`src/rtl/video_pkg.sv`:
```
// Shared constants for the video scan-out stage: raster timing defaults, CRAM layout
// and colour-index helpers.
package video_pkg;

  localparam int unsigned H_TOTAL_DEF      = 342;
  localparam int unsigned H_ACTIVE_DEF     = 256;
  localparam int unsigned H_SYNC_START_DEF = 280;
  localparam int unsigned H_SYNC_LEN_DEF   = 26;
  localparam int unsigned V_TOTAL_DEF      = 262;
  localparam int unsigned V_ACTIVE_DEF     = 192;
  localparam int unsigned V_SYNC_START_DEF = 216;
  localparam int unsigned V_SYNC_LEN_DEF   = 3;

  localparam int unsigned CRAM_DEPTH = 32;
  localparam int unsigned CRAM_W     = 6;
  // CRAM entry layout is {B[1:0], G[1:0], R[1:0]}
  localparam int unsigned CRAM_R_LSB = 0;
  localparam int unsigned CRAM_G_LSB = 2;
  localparam int unsigned CRAM_B_LSB = 4;

  localparam logic [3:0]  TRANSPARENT  = 4'd0;
  localparam int unsigned LEFT_BLANK_W = 8;

  function automatic logic [3:0] expand2(input logic [1:0] c);
    return {c, c};
  endfunction

endpackage

```
`src/rtl/video_scanout_cram.sv`:
```
// 32x6 colour RAM: one write port, a registered scan-out read port and, when
// VIDEO_CRAM_READBACK_EN is defined, a second registered read port for CPU readback.
module cram_dp
  import video_pkg::*;
(
  input  logic       clk,
  input  logic       reset,
  input  logic       wr_en,
  input  logic [4:0] wr_addr,
  input  logic [5:0] wr_data,
  input  logic       rd_a_en,
  input  logic [4:0] rd_a_addr,
  output logic [5:0] rd_a_data
`ifdef VIDEO_CRAM_READBACK_EN
  ,
  input  logic [4:0] rd_b_addr,
  output logic [5:0] rd_b_data
`endif
);

  logic [CRAM_W-1:0] mem [CRAM_DEPTH];
  logic [CRAM_W-1:0] rd_a_q;

  // Array contents are deliberately left out of reset.
  always_ff @(posedge clk) begin
    if (wr_en) mem[wr_addr] <= wr_data;
  end

  // Whole-word reads: a write to the entry being read returns old or new, never a mix.
  always_ff @(posedge clk) begin
    if (reset)        rd_a_q <= '0;
    else if (rd_a_en) rd_a_q <= mem[rd_a_addr];
  end

  assign rd_a_data = rd_a_q;

`ifdef VIDEO_CRAM_READBACK_EN
  logic [CRAM_W-1:0] rd_b_q;

  always_ff @(posedge clk) begin
    if (reset) rd_b_q <= '0;
    else       rd_b_q <= mem[rd_b_addr];
  end

  assign rd_b_data = rd_b_q;
`endif

endmodule

```
`src/rtl/video_scanout.sv`:
```
// Raster timing, line-buffer scan-out, CRAM colour lookup, syncs and line/frame IRQs.
// Optional CRAM readback port enabled by defining VIDEO_CRAM_READBACK_EN.
module video_scanout
  import video_pkg::*;
#(
  parameter int unsigned H_TOTAL      = H_TOTAL_DEF,
  parameter int unsigned H_ACTIVE     = H_ACTIVE_DEF,
  parameter int unsigned H_SYNC_START = H_SYNC_START_DEF,
  parameter int unsigned H_SYNC_LEN   = H_SYNC_LEN_DEF,
  parameter int unsigned V_TOTAL      = V_TOTAL_DEF,
  parameter int unsigned V_ACTIVE     = V_ACTIVE_DEF,
  parameter int unsigned V_SYNC_START = V_SYNC_START_DEF,
  parameter int unsigned V_SYNC_LEN   = V_SYNC_LEN_DEF
) (
  input  logic       clk,
  input  logic       reset,
  input  logic       pix_ce,
  input  logic       display_en,
  input  logic       left_blank,
  input  logic [3:0] backdrop,
  input  logic [7:0] line_irq_reload,
  input  logic       line_irq_ack,
  input  logic       frame_irq_ack,
  input  logic       cram_wr,
  input  logic [4:0] cram_addr,
  input  logic [5:0] cram_wrdata,
  output logic [5:0] cram_rddata,
  output logic       render_start,
  output logic [7:0] render_line,
  output logic [7:0] linebuf_rdidx,
  input  logic [4:0] linebuf_data,
  output logic [8:0] vcount,
  output logic       line_irq,
  output logic       frame_irq,
  output logic [3:0] video_r,
  output logic [3:0] video_g,
  output logic [3:0] video_b,
  output logic       video_hs,
  output logic       video_vs,
  output logic       video_de
);

  localparam logic [8:0] HTotalM1   = 9'(H_TOTAL - 1);
  localparam logic [8:0] HActive    = 9'(H_ACTIVE);
  localparam logic [8:0] HSyncStart = 9'(H_SYNC_START);
  localparam logic [8:0] HSyncEnd   = 9'(H_SYNC_START + H_SYNC_LEN);
  localparam logic [8:0] VTotalM1   = 9'(V_TOTAL - 1);
  localparam logic [8:0] VActive    = 9'(V_ACTIVE);
  localparam logic [8:0] VSyncStart = 9'(V_SYNC_START);
  localparam logic [8:0] VSyncEnd   = 9'(V_SYNC_START + V_SYNC_LEN);
  localparam logic [8:0] LeftBlankW = 9'(LEFT_BLANK_W);

  logic [8:0] hcnt_q, hcnt_d, vcnt_q, vcnt_d;
  logic       h_last, v_last;
  logic [8:0] next_line;
  logic       line_start, render_req;
  logic       primed_q, render_start_q;
  logic [7:0] render_line_q;
  logic       act1_q, blank1_q, hs1_q, vs1_q;
  logic       de2_q, hs2_q, vs2_q;
  logic [3:0] colour;
  logic       use_backdrop;
  logic [4:0] pix_idx;
  logic [5:0] cram_q;
  logic [7:0] line_cnt_q, line_cnt_d;
  logic       irq_point, line_set, frame_set;
  logic       line_irq_q, frame_irq_q;

  assign h_last = (hcnt_q == HTotalM1);
  assign v_last = (vcnt_q == VTotalM1);

  always_comb begin
    hcnt_d = hcnt_q;
    vcnt_d = vcnt_q;
    if (pix_ce) begin
      hcnt_d = h_last ? '0 : hcnt_q + 9'd1;
      if (h_last) vcnt_d = v_last ? '0 : vcnt_q + 9'd1;
    end
  end

  // After reset the renderer has no valid line yet, so requests start with line 0
  // of the next frame (issued at the start of the last line).
  assign line_start = pix_ce && (hcnt_q == '0);
  assign next_line  = v_last ? '0 : vcnt_q + 9'd1;
  assign render_req = line_start && (next_line < VActive) && (primed_q || v_last);

  assign colour       = linebuf_data[3:0];
  assign use_backdrop = (colour == TRANSPARENT) || !display_en || (left_blank && blank1_q);
  assign pix_idx      = use_backdrop ? {1'b1, backdrop} : linebuf_data;

  assign irq_point = pix_ce && (hcnt_q == HActive);
  assign frame_set = irq_point && (vcnt_q == VActive);

  always_comb begin
    line_cnt_d = line_cnt_q;
    line_set   = 1'b0;
    if (irq_point) begin
      if (vcnt_q <= VActive) begin
        if (line_cnt_q == '0) begin
          line_set   = 1'b1;
          line_cnt_d = line_irq_reload;
        end else begin
          line_cnt_d = line_cnt_q - 8'd1;
        end
      end else begin
        line_cnt_d = line_irq_reload;
      end
    end
  end

  always_ff @(posedge clk) begin
    if (reset) begin
      hcnt_q         <= '0;
      vcnt_q         <= '0;
      primed_q       <= 1'b0;
      render_start_q <= 1'b0;
      render_line_q  <= '0;
      act1_q         <= 1'b0;
      blank1_q       <= 1'b0;
      hs1_q          <= 1'b0;
      vs1_q          <= 1'b0;
      de2_q          <= 1'b0;
      hs2_q          <= 1'b0;
      vs2_q          <= 1'b0;
      line_cnt_q     <= line_irq_reload;
      line_irq_q     <= 1'b0;
      frame_irq_q    <= 1'b0;
    end else begin
      hcnt_q         <= hcnt_d;
      vcnt_q         <= vcnt_d;
      render_start_q <= render_req;
      if (render_req) render_line_q <= next_line[7:0];
      if (line_start && v_last) primed_q <= 1'b1;
      if (pix_ce) begin
        act1_q   <= (hcnt_q < HActive) && (vcnt_q < VActive);
        blank1_q <= (hcnt_q < LeftBlankW);
        hs1_q    <= (hcnt_q >= HSyncStart) && (hcnt_q < HSyncEnd);
        vs1_q    <= (vcnt_q >= VSyncStart) && (vcnt_q < VSyncEnd);
        de2_q    <= act1_q;
        hs2_q    <= hs1_q;
        vs2_q    <= vs1_q;
      end
      line_cnt_q <= line_cnt_d;
      // Setting has priority over a simultaneous acknowledge.
      if (line_set)          line_irq_q  <= 1'b1;
      else if (line_irq_ack) line_irq_q  <= 1'b0;
      if (frame_set)          frame_irq_q <= 1'b1;
      else if (frame_irq_ack) frame_irq_q <= 1'b0;
    end
  end

  cram_dp u_cram (
    .clk      (clk),
    .reset    (reset),
    .wr_en    (cram_wr),
    .wr_addr  (cram_addr),
    .wr_data  (cram_wrdata),
    .rd_a_en  (pix_ce),
    .rd_a_addr(pix_idx),
    .rd_a_data(cram_q)
`ifdef VIDEO_CRAM_READBACK_EN
    ,
    .rd_b_addr(cram_addr),
    .rd_b_data(cram_rddata)
`endif
  );

`ifdef VIDEO_CRAM_READBACK_EN
`else
  assign cram_rddata = '0;
`endif

  assign linebuf_rdidx = hcnt_q[7:0];
  assign vcount        = vcnt_q;
  assign render_start  = render_start_q;
  assign render_line   = render_line_q;
  assign line_irq      = line_irq_q;
  assign frame_irq     = frame_irq_q;
  assign video_de      = de2_q;
  assign video_hs      = hs2_q;
  assign video_vs      = vs2_q;
  assign video_r       = de2_q ? expand2(cram_q[CRAM_R_LSB +: 2]) : 4'h0;
  assign video_g       = de2_q ? expand2(cram_q[CRAM_G_LSB +: 2]) : 4'h0;
  assign video_b       = de2_q ? expand2(cram_q[CRAM_B_LSB +: 2]) : 4'h0;

endmodule

```
`config.mk`:
```
export PLATFORM = ihp-sg13g2
export DESIGN_NAME = video_scanout
export DESIGN_NICKNAME = d
export VERILOG_FILES = /design/src/rtl/video_pkg.sv /design/src/rtl/video_scanout_cram.sv /design/src/rtl/video_scanout.sv
export SDC_FILE = /design/constraint.sdc
export NUM_CORES = 1
export LEC_CHECK = 0
export BUFFER_PORTS_ARGS = -buffer_cell sg13g2_buf_2
export CAP_MARGIN = 20
export CORE_MARGIN = 24
export CORE_UTILIZATION = 43
export CTS_CLUSTER_DIAMETER = 30
export DETAILED_ROUTE_END_ITERATION = 7
export SYNTH_ARGS = -nofsm -noshare
export SYNTH_HDL_FRONTEND = slang
export SYNTH_SLANG_ARGS = --single-unit
```
`constraint.sdc`:
```
create_clock -name clk -period 1.9 [get_ports clk]
set_input_delay 0.285 -clock clk [delete_from_list [all_inputs] [get_ports clk]]
set_output_delay 0.285 -clock clk [all_outputs]
set_load 0.02 [all_outputs]
```
==> results_dict.tcl, run 1 <==
set metrics [dict create \
    gp_congestion 0.515 \
    critPathBufInv 3 \
    numCtsBuffers 85 \
    hold_path_class "in2reg" \
    row_count 59 \
    worstPathCellList "nand2_2 > and3_2 > o21ai_1 > buf_4 > buf_1 > buf_4 > mux2_1 > a22oi_1 > nand4_1 > a22oi_1 > o21ai_1" \
    detail-route-antenna-nets 0 \
    syn-mean-instance-area_um2 21.3 \
    synth_area_mm2 0.0221 \
    yosysMostFrequentCell "mux2_1" \
    netlist_top_cells_count "mux2_1, dfrbpq_1, nor2_1, buf_1, nand3_1" \
    synth_area_leaders "dfrbpq_1, mux2_1, mux4_1" \
    initial_utilization 0.438 \
    drc 0 \
    ys_ff_latch 243 \
    finalSetupViolations 0 \
    required_ns 2.16 \
    yosys_warnings 1 \
    grt_pass1_wl_um 67200 \
    synth_top_area_frac 0.538 \
    wl_per_cell_um 28.8 \
    crit_slowest_cell "dfrbpq_1" \
    fmax_ghz 0.573 \
    postCtsSetupBuffers 0 \
    timing.final.crit_period_ns 1.74 \
    worstMarginPinSlew_ns 0.410 \
    ys_seq_area_frac 0.538 \
    die_h_um 275 \
    synthCells 1040 \
    critPathArrivalTime_ns 2.01 \
    vias_per_cell 5.70 \
    coreArea_mm2 0.0505 \
    dr_total_vias 8705 \
    ys_types 38 \
    slew_headroom 0.836 \
    ys.flop_type "dfrbpq_1" \
    tns_ns 0 \
    hold_viol 0 \
    ir_drop_mv 10.2 \
    grt_remaining_overflow 0 \
    h-tree-depth 4 \
    wl_um 44000 \
    synth_top_cell_by_area "dfrbpq_1" \
    dpl.hpwl_um 33100 \
    crit_family "buffers and inverters" \
    cp-end-kind "register" \
    powerDensity_mw_per_mm2 677 \
    clock-root-buffer "buf_8" \
    path_class "reg2reg" \
    worst_setup_path_start_kind "register" \
    p_total_mw 20.0 \
    p_leak_nw 1560 \
    n_antenna_cell 0 \
    finalNonFillerCells 1528 \
    status "finished, violations left" \
    antenna_found_initial 0 \
    cts.clk_slew.worst_paths_ns 0.02 \
    dpl_cell_area_mm2 0.0247 \
    grt_pass1_vias 9205 \
    post_route_cells_drive_above_1_share 0.148 \
    boundaryPins 85 \
    numPortBuffers 78 \
    maxSlewViolCount 0 \
    cts.sink_count 243 \
    drt_pass1_iterations 4 \
    hold_buffers 0 \
    n_tap_cell 0 \
    finish.instance_area_mm2 0.0295 \
    cts_tree "built" \
    clock_skew_ns 0.00756 \
    multi_input_area_mm2 0.00902 \
    grt_usage 0.0761 \
    dieArea_mm2 0.0755 \
    fanout_violations 1 \
    finalCritPeriodShare 0.918 \
    crit_path_max_incr_delay_ns 0.22 \
    clockBufferDepth 3 \
    drt_iter0_markers 445 \
    grt_max_degree 17 \
    grt_setup_unrepaired "false" \
    worstSkewPairLatency_ns 0.39 \
    nFillCells 2524 \
    seq_area_mm2 0.0119 \
    die_w_um 275 \
    dp.cells 1388 \
    cap_violations 0 \
    cp_max_fo 8 \
    nets 1511 \
    violations "max-fanout violations" \
    syn2layout_area_growth_pct 33.3 \
]
==> cell families after synthesis <==
logic type,synth area share
AOI/OAI and AO/OA,0.0427
xor gates and xnor gates,0.0131
buffers and inverters,0.0534
DFF,0.538
muxes,0.240
other,0.000656
and+or+nand+nor,0.112
==> where the power goes <==
group	switching (mW)	internal (mW)
logic	0.565	0.799
clock network	2.52	7.72
registers	0.319	8.02
total	3.41	16.5
==> state kept, by name, summed over array words and instances, names as in the netlist, 6 cells and up <==
signal,cells
hcnt_q,9
u_cram.mem,192
vcount,9
render_line,8
line_cnt_q,8
u_cram.rd_a_data,6
==> per-layer routing <==
layer,routed length [um],vias to the layer above,share of wire,global-route usage
Metal1,-,4557,-,-
Metal3,18900,182,0.43,0.120
Metal4,1340,0,0.030,0.00293
Metal2,23700,3966,0.54,0.189
Metal5,0,-,0,0
==> per-stage QoR <==
stage	utilization	worst slack, ns	hold slack [ns]
after floorplan	-	0.175	0.262
after global placement	0.488	0.0160	0.279
after detailed placement	0.488	-0.0453	0.281
after CTS	0.583	0.0780	0.0143
after global routing	0.583	0.00232	0.00803
final	0.583	0.156	0.0499
==> area by class of cell <==
type	instances	area share
Clock buffer	103	0.155
Clock inverter	37	0.00806
Inverter	20	0.00369
Multi-Input combinational cell	669	0.306
Sequential cell	243	0.404
Tie cell	249	0.0613
Timing Repair Buffer	207	0.0625
==> final timing paths <==
path	startpoint	end	slack, ns	depth (start not counted)
max	blank1_q	u_cram.rd_a_data[0]	0.16	11
max reg2reg	blank1_q	u_cram.rd_a_data[0]	0.16	11
min reg2reg	render_line[2]	render_line[2]	0.29	2
min	line_irq_ack	line_irq	0.05	2
==> worst reg2reg max path: stages, from the launching register on <==
cell and delay, ns:
dfrbpq_1 0.22, nand2_2 0.13, and3_2 0.15, o21ai_1 0.12, buf_4 0.16, buf_1 0.12, buf_4 0.15, mux2_1 0.17
a22oi_1 0.10, nand4_1 0.13, a22oi_1 0.11, o21ai_1 0.06
==> cells in the final DEF, fill, tap and decap left out, drive strengths merged, types with 3 or more instances in the layout <==
cell type,Yosys,routed
nand4,15,15
a221oi,4,4
a21oi,25,25
inv,20,57
a21o,3,3
buf,106,310
xor2,6,6
nor2b,19,19
nand2,46,46
nor3,13,13
and2,15,15
nand2b,24,24
nor4,9,9
nand3b,7,7
dfrbpq,243,243
nand3,47,47
tiehi,1,243
a22oi,37,37
mux2,254,254
nor2,80,80
xnor2,14,14
o21ai,23,23
mux4,18,18
or2,3,3
tielo,1,6
==> timing repair <==
action	in CTS	in global routing
setup endpoints to repair	0	5
endpoints found under the hold margin	0	0
gates resized for setup	0	1
No activity file was read; power rests on OpenSTA's default activity.
==> inputs of run 2 (changes only) <==
- CORE_UTILIZATION: 43 -> 37
- RECOVER_POWER: unset -> 100
- REMOVE_ABC_BUFFERS: unset -> 1
==> run 2 against run 1 <==
The run still ends with max-fanout violations unresolved. Power up 2.5%. Wire length up 3.4%. Cell area up 0.57%. Fmax down 2.4%. Flip-flop and latch count unchanged. Combinational power about the same. Largest cell class unchanged.
==> results_dict.tcl, run 2 (synthesis gave the netlist of run 1 again) <==
set metrics [dict create \
    utilization 0.502 \
    antenna_found_initial 0 \
    dr_wl_metal4_um 1840 \
    clock_skew_ns 0.00776 \
    ir_drop_mv 13.3 \
    final_common_cell "mux2_1" \
    metal3_length_um 19600 \
    finalCritPeriodShare 0.941 \
    grt_max_degree 17 \
    cts.clk_slew.worst_paths_ns 0.02 \
    drc 0 \
    hold_path_class "in2reg" \
    grt_usage 0.0698 \
    h-tree-depth 4 \
    status "finished, violations left" \
    fanout_violations 1 \
    die_h_um 292 \
    critPathArrivalTime_ns 2.06 \
    worstMarginPinSlew_ns 0.380 \
    tns_ns 0 \
    maxSlewViolCount 0 \
    coreArea_mm2 0.0591 \
    cp_max_fo 6 \
    timing.final.crit_period_ns 1.79 \
    drt_iter0_markers 439 \
    regMostFlops "u_cram.mem" \
    required_ns 2.17 \
    worst_setup_path_start_kind "register" \
    nets 1522 \
    wl_um 45500 \
    vias_per_cell 5.68 \
    grt_pass1_wl_um 68100 \
    dpl.hpwl_um 34400 \
    seq_area_mm2 0.0119 \
    nFillCells 3194 \
    final_cell_mix "mux2_1, dfrbpq_1, tiehi, buf_1, buf_16" \
    cts.sink_count 243 \
    violations "max-fanout violations" \
    dr_total_vias 8767 \
    path_class "reg2reg" \
    finalSetupViolations 0 \
    gp_congestion 0.527 \
    grt_remaining_overflow 0 \
    postCtsSetupBuffers 0 \
    initial_utilization 0.374 \
    worstSkewPairLatency_ns 0.39 \
    slew_headroom 0.849 \
    n_tap_cell 0 \
    row_count 64 \
    top_layer "Metal5" \
    cp-end-kind "register" \
    boundaryPins 85 \
    largest_reg_flops 192 \
    multi_input_area_mm2 0.00902 \
    post_route_cells_drive_above_1_share 0.122 \
    powerDensity_mw_per_mm2 690 \
    clockBufferDepth 3 \
    cts_resized 0 \
    numPortBuffers 78 \
    hold_viol 0 \
    n_antenna_cell 0 \
    wl_per_cell_um 29.4 \
    metal2_length_um 24000 \
    dieArea_mm2 0.0855 \
    drt_pass1_iterations 5 \
    cts_tree "built" \
    clock-root-buffer "buf_8" \
    cap_violations 0 \
    die_w_um 292 \
    grt_setup_unrepaired "false" \
    fmax_ghz 0.559 \
    syn2layout_area_growth_pct 34.1 \
    p_leak_nw 2090 \
    grt_pass1_vias 9286 \
    numCtsBuffers 91 \
    hold_buffers 0 \
    detail-route-antenna-nets 0 \
]
run 2: cell count changes in the layout (fill, tap and decap cells not counted), moves of 2 or more:
cell / change
buf_1: +55
buf_2: -51
buf_8: +10
inv_1: -2
inv_2: +2
inv_4: +2
run 2: power by group:
group          switching, mW  internal (mW)
Combinational          0.582          0.798
Sequential             0.321           8.02
Clock                   2.64           8.08
Total                   3.54           16.9
run 2: stage by stage:
stage | hold WS (ns) | power (mW) | cells | area (um2) | worst slack, ns
after global placement | 0.281 | 9.72 | 1393 | 24700 | -0.0587
after global routing | 0.00717 | 21.0 | 1544 | 29600 | 0.0294
after detailed placement | 0.284 | 9.75 | 1393 | 24700 | -0.0411
after floorplan | 0.261 | 9.28 | 1181 | 22800 | -1.70
after CTS | 0.0124 | 20.5 | 1544 | 29700 | 0.0979
final | 0.0416 | 20.4 | 1544 | 29600 | 0.113
run 2: metal layers:
layer / global-route usage / vias up
Metal5: 0 / -
Metal4: 0.00714 / 2
Metal3: 0.109 / 200
Metal2: 0.169 / 3979
Metal1: - / 4586
run 2: area by class of cell:
type | count | share of cell area
clock inverters | 39 | 0.00887
inverters | 20 | 0.00367
tie cells | 249 | 0.0610
multi-input cells | 669 | 0.304
clock buffers | 112 | 0.161
flip-flops and latches | 243 | 0.402
repair buffers | 212 | 0.0597
run 2: path summary, 6_finish.rpt:
check	startpoint	to	slack (ns)	cells past startpoint
worst min register to register	primed_q	primed_q	0.29	2
worst max-delay path	blank1_q	u_cram.rd_a_data[3]	0.11	10
worst min-delay path	line_irq_ack	line_irq	0.04	2
worst max register to register	blank1_q	u_cram.rd_a_data[3]	0.11	10
run 2: critical path: stages, from the launching register on:
cell	delay (ns)
dfrbpq_1	0.20
nand2_1	0.17
and3_2	0.16
o21ai_1	0.13
buf_8	0.12
buf_1	0.14
mux2_1	0.19
a22oi_1	0.18
nand4_1	0.21
a22oi_1	0.12
o21ai_1	0.05
==> inputs of run 3 (changes only) <==
- clock period: 1.9 -> 1.6 ns (I/O delays scaled with it)
==> run 3 against run 2 <==
The flow finishes with violations (max-fanout violations, negative setup slack). Global-route usage about the same. Cell area up 1.3%. Critical path depth up 2. Largest power group unchanged.
==> results_dict.tcl, run 3 (synthesis gave the netlist of run 1 again) <==
set metrics [dict create \
    pre_cts_slack_ns -0.289 \
    clockBufferDepth 3 \
    grtUsagemetal3 0.108 \
    maxSlewViolCount 0 \
    grt_pass1_wl_um 68200 \
    cp-startpoint "blank1_q" \
    wl_per_cell_um 28.9 \
    grt_usage 0.0699 \
    fanout_violations 1 \
    required_ns 1.86 \
    cp-end-kind "register" \
    cp_max_fo 6 \
    largest_reg_flops 192 \
    die_h_um 292 \
    initial_utilization 0.374 \
    r2r_slack_ns -0.03 \
    detail-route-antenna-nets 0 \
    dp.cells 1422 \
    timing.rr.start "blank1_q" \
    top_usage_layer "Metal2" \
    cts.clk_slew.worst_paths_ns 0.02 \
    final_cell_mix "mux2_1, tiehi, dfrbpq_1, buf_1, buf_16" \
    clock_skew_ns 0.00622 \
    finish.instance_area_mm2 0.0300 \
    finalNonFillerCells 1579 \
    dieArea_mm2 0.0855 \
    grt_max_degree 17 \
    row_count 64 \
    grt_use_metal2 0.175 \
    finalCritPeriodShare 1.02 \
    cts_tree "built" \
    post_route_cells_drive_above_1_share 0.133 \
    numCtsBuffers 91 \
    final_common_cell "mux2_1" \
    h-tree-depth 4 \
    coreArea_mm2 0.0591 \
    n_tap_cell 0 \
    drc 0 \
    fmax_ghz 0.613 \
    worstPathCellList "nand2_2 > and3_2 > o21ai_1 > buf_8 > buf_16 > buf_16 > buf_16 > mux2_1 > a22oi_1 > nand4_1 > a22oi_1 > o21ai_1" \
    crit_end "u_cram.rd_a_data[0]" \
    worst_setup_path_start_kind "register" \
    boundaryPins 85 \
    violations "max-fanout violations, negative setup slack" \
    r2r_end "u_cram.rd_a_data[0]" \
    hold-worst-slack_ns 0.0390 \
    worstSkewPairLatency_ns 0.40 \
    dpl_cell_area_mm2 0.0250 \
    finalSetupViolations 2 \
    gp_congestion 0.537 \
    hold_viol 0 \
    use_metal4 0.00387 \
    regMostFlops "u_cram.mem" \
    status "finished, violations left" \
    utilization 0.508 \
    wl_um 45700 \
    crit_family "compound AO/OA/AOI/OAI gates" \
    critPathArrivalTime_ns 1.89 \
    p_leak_nw 2070 \
    path_class "reg2reg" \
    critPathMostFrequentCell "buf_16" \
    drt_pass1_iterations 5 \
    crit_path_max_incr_delay_ns 0.19 \
    dpl.hpwl_um 34300 \
    vias_per_cell 5.59 \
    crit_slowest_cell "dfrbpq_2" \
    cap_violations 0 \
    clock-root-buffer "buf_8" \
    grt_pass1_vias 9373 \
    worstMarginPinSlew_ns 0.317 \
    cp.depth 12 \
    grt_setup_unrepaired "true" \
    dr_total_vias 8831 \
    n_antenna_cell 0 \
    fin_ws_ns -0.0305 \
    nets 1560 \
    antenna_found_initial 0 \
    hold_path_class "in2reg" \
    syn2layout_area_growth_pct 35.8 \
    numPortBuffers 78 \
    critPathBufInv 4 \
    r2r.worst_path.cells 12 \
    slew_headroom 0.874 \
    powerDensity_mw_per_mm2 793 \
    grt_remaining_overflow 0 \
    drt_iter0_markers 419 \
    cts.sink_count 243 \
    ir_drop_mv 14.7 \
    die_w_um 292 \
    nFillCells 3176 \
    timing.final.crit_period_ns 1.63 \
]
## run 3: cell types whose count changed in the layout (fill, tap and decap cells not counted), sizes merged
cell         before  now
buf             324  353
dlygate4sd3       0    1
inv              59   64
## run 3: how the worst min path moves through the flow
stage | startpoint | endpoint | slack (ns) | depth (start not counted)
5_1_grt | line_irq_reload[7] | line_cnt_q[7] | 0.02 | 3
3_3_place_gp | primed_q | primed_q | 0.28 | 2
3_5_place_dp | primed_q | primed_q | 0.28 | 2
6_report | line_irq_reload[7] | line_cnt_q[7] | 0.04 | 3
2_1_floorplan | primed_q | primed_q | 0.26 | 2
4_1_cts | line_irq_reload[7] | line_cnt_q[7] | 0.008 | 3
## run 3: repair_timing
item | 4_1_cts | 5_1_grt
endpoints found under the setup margin | 6 | 19
setup buffers | 4 | 4
gates resized for setup | 14 | 14
pin swaps | 10 | 13
endpoints found under the hold margin | 1 | 0
hold buffers | 1 | 0
## run 3: cell type report
type / count / area, um2 / area share
Clock inverter: 44 / 281 / 0.00936
Timing Repair Buffer: 250 / 2340 / 0.0781
Tie cell: 249 / 1810 / 0.0602
Inverter: 20 / 109 / 0.00362
Multi-Input combinational cell: 669 / 9040 / 0.301
Clock buffer: 104 / 4540 / 0.151
Sequential cell: 243 / 11900 / 0.397
## run 3: metrics by stage
step / setup TNS (ns) / power [mW]
after global routing: -0.960 / 24.4
final: -0.0472 / 23.8
after CTS: 0 / 23.9
after detailed placement: -1.38 / 11.6
after floorplan: -11.25 / 11.0
after global placement: -1.34 / 11.6
## run 3: report_power, final
part	internal (mW)	switching [mW]	total, mW
Clock	9.14	3.04	12.2
Sequential	9.53	0.389	9.92
Combinational	1.02	0.696	1.71
Total	19.7	4.13	23.8
## run 3: routing by layer
| metal | vias up | wire length, um |
|---|---|---|
| Metal4 | 10 | 1830 |
| Metal1 | 4648 | - |
| Metal2 | 3983 | 24400 |
| Metal3 | 190 | 19400 |
| Metal5 | - | 66 |
## run 3: worst register-to-register path, stage by stage (launching register included)
cell      delay, ns
dfrbpq_2       0.19
nand2_2        0.10
and3_2         0.13
o21ai_1        0.13
buf_8          0.13
buf_16         0.08
buf_16         0.08
buf_16         0.07
mux2_1         0.15
a22oi_1        0.12
nand4_1        0.15
a22oi_1        0.11
o21ai_1        0.06
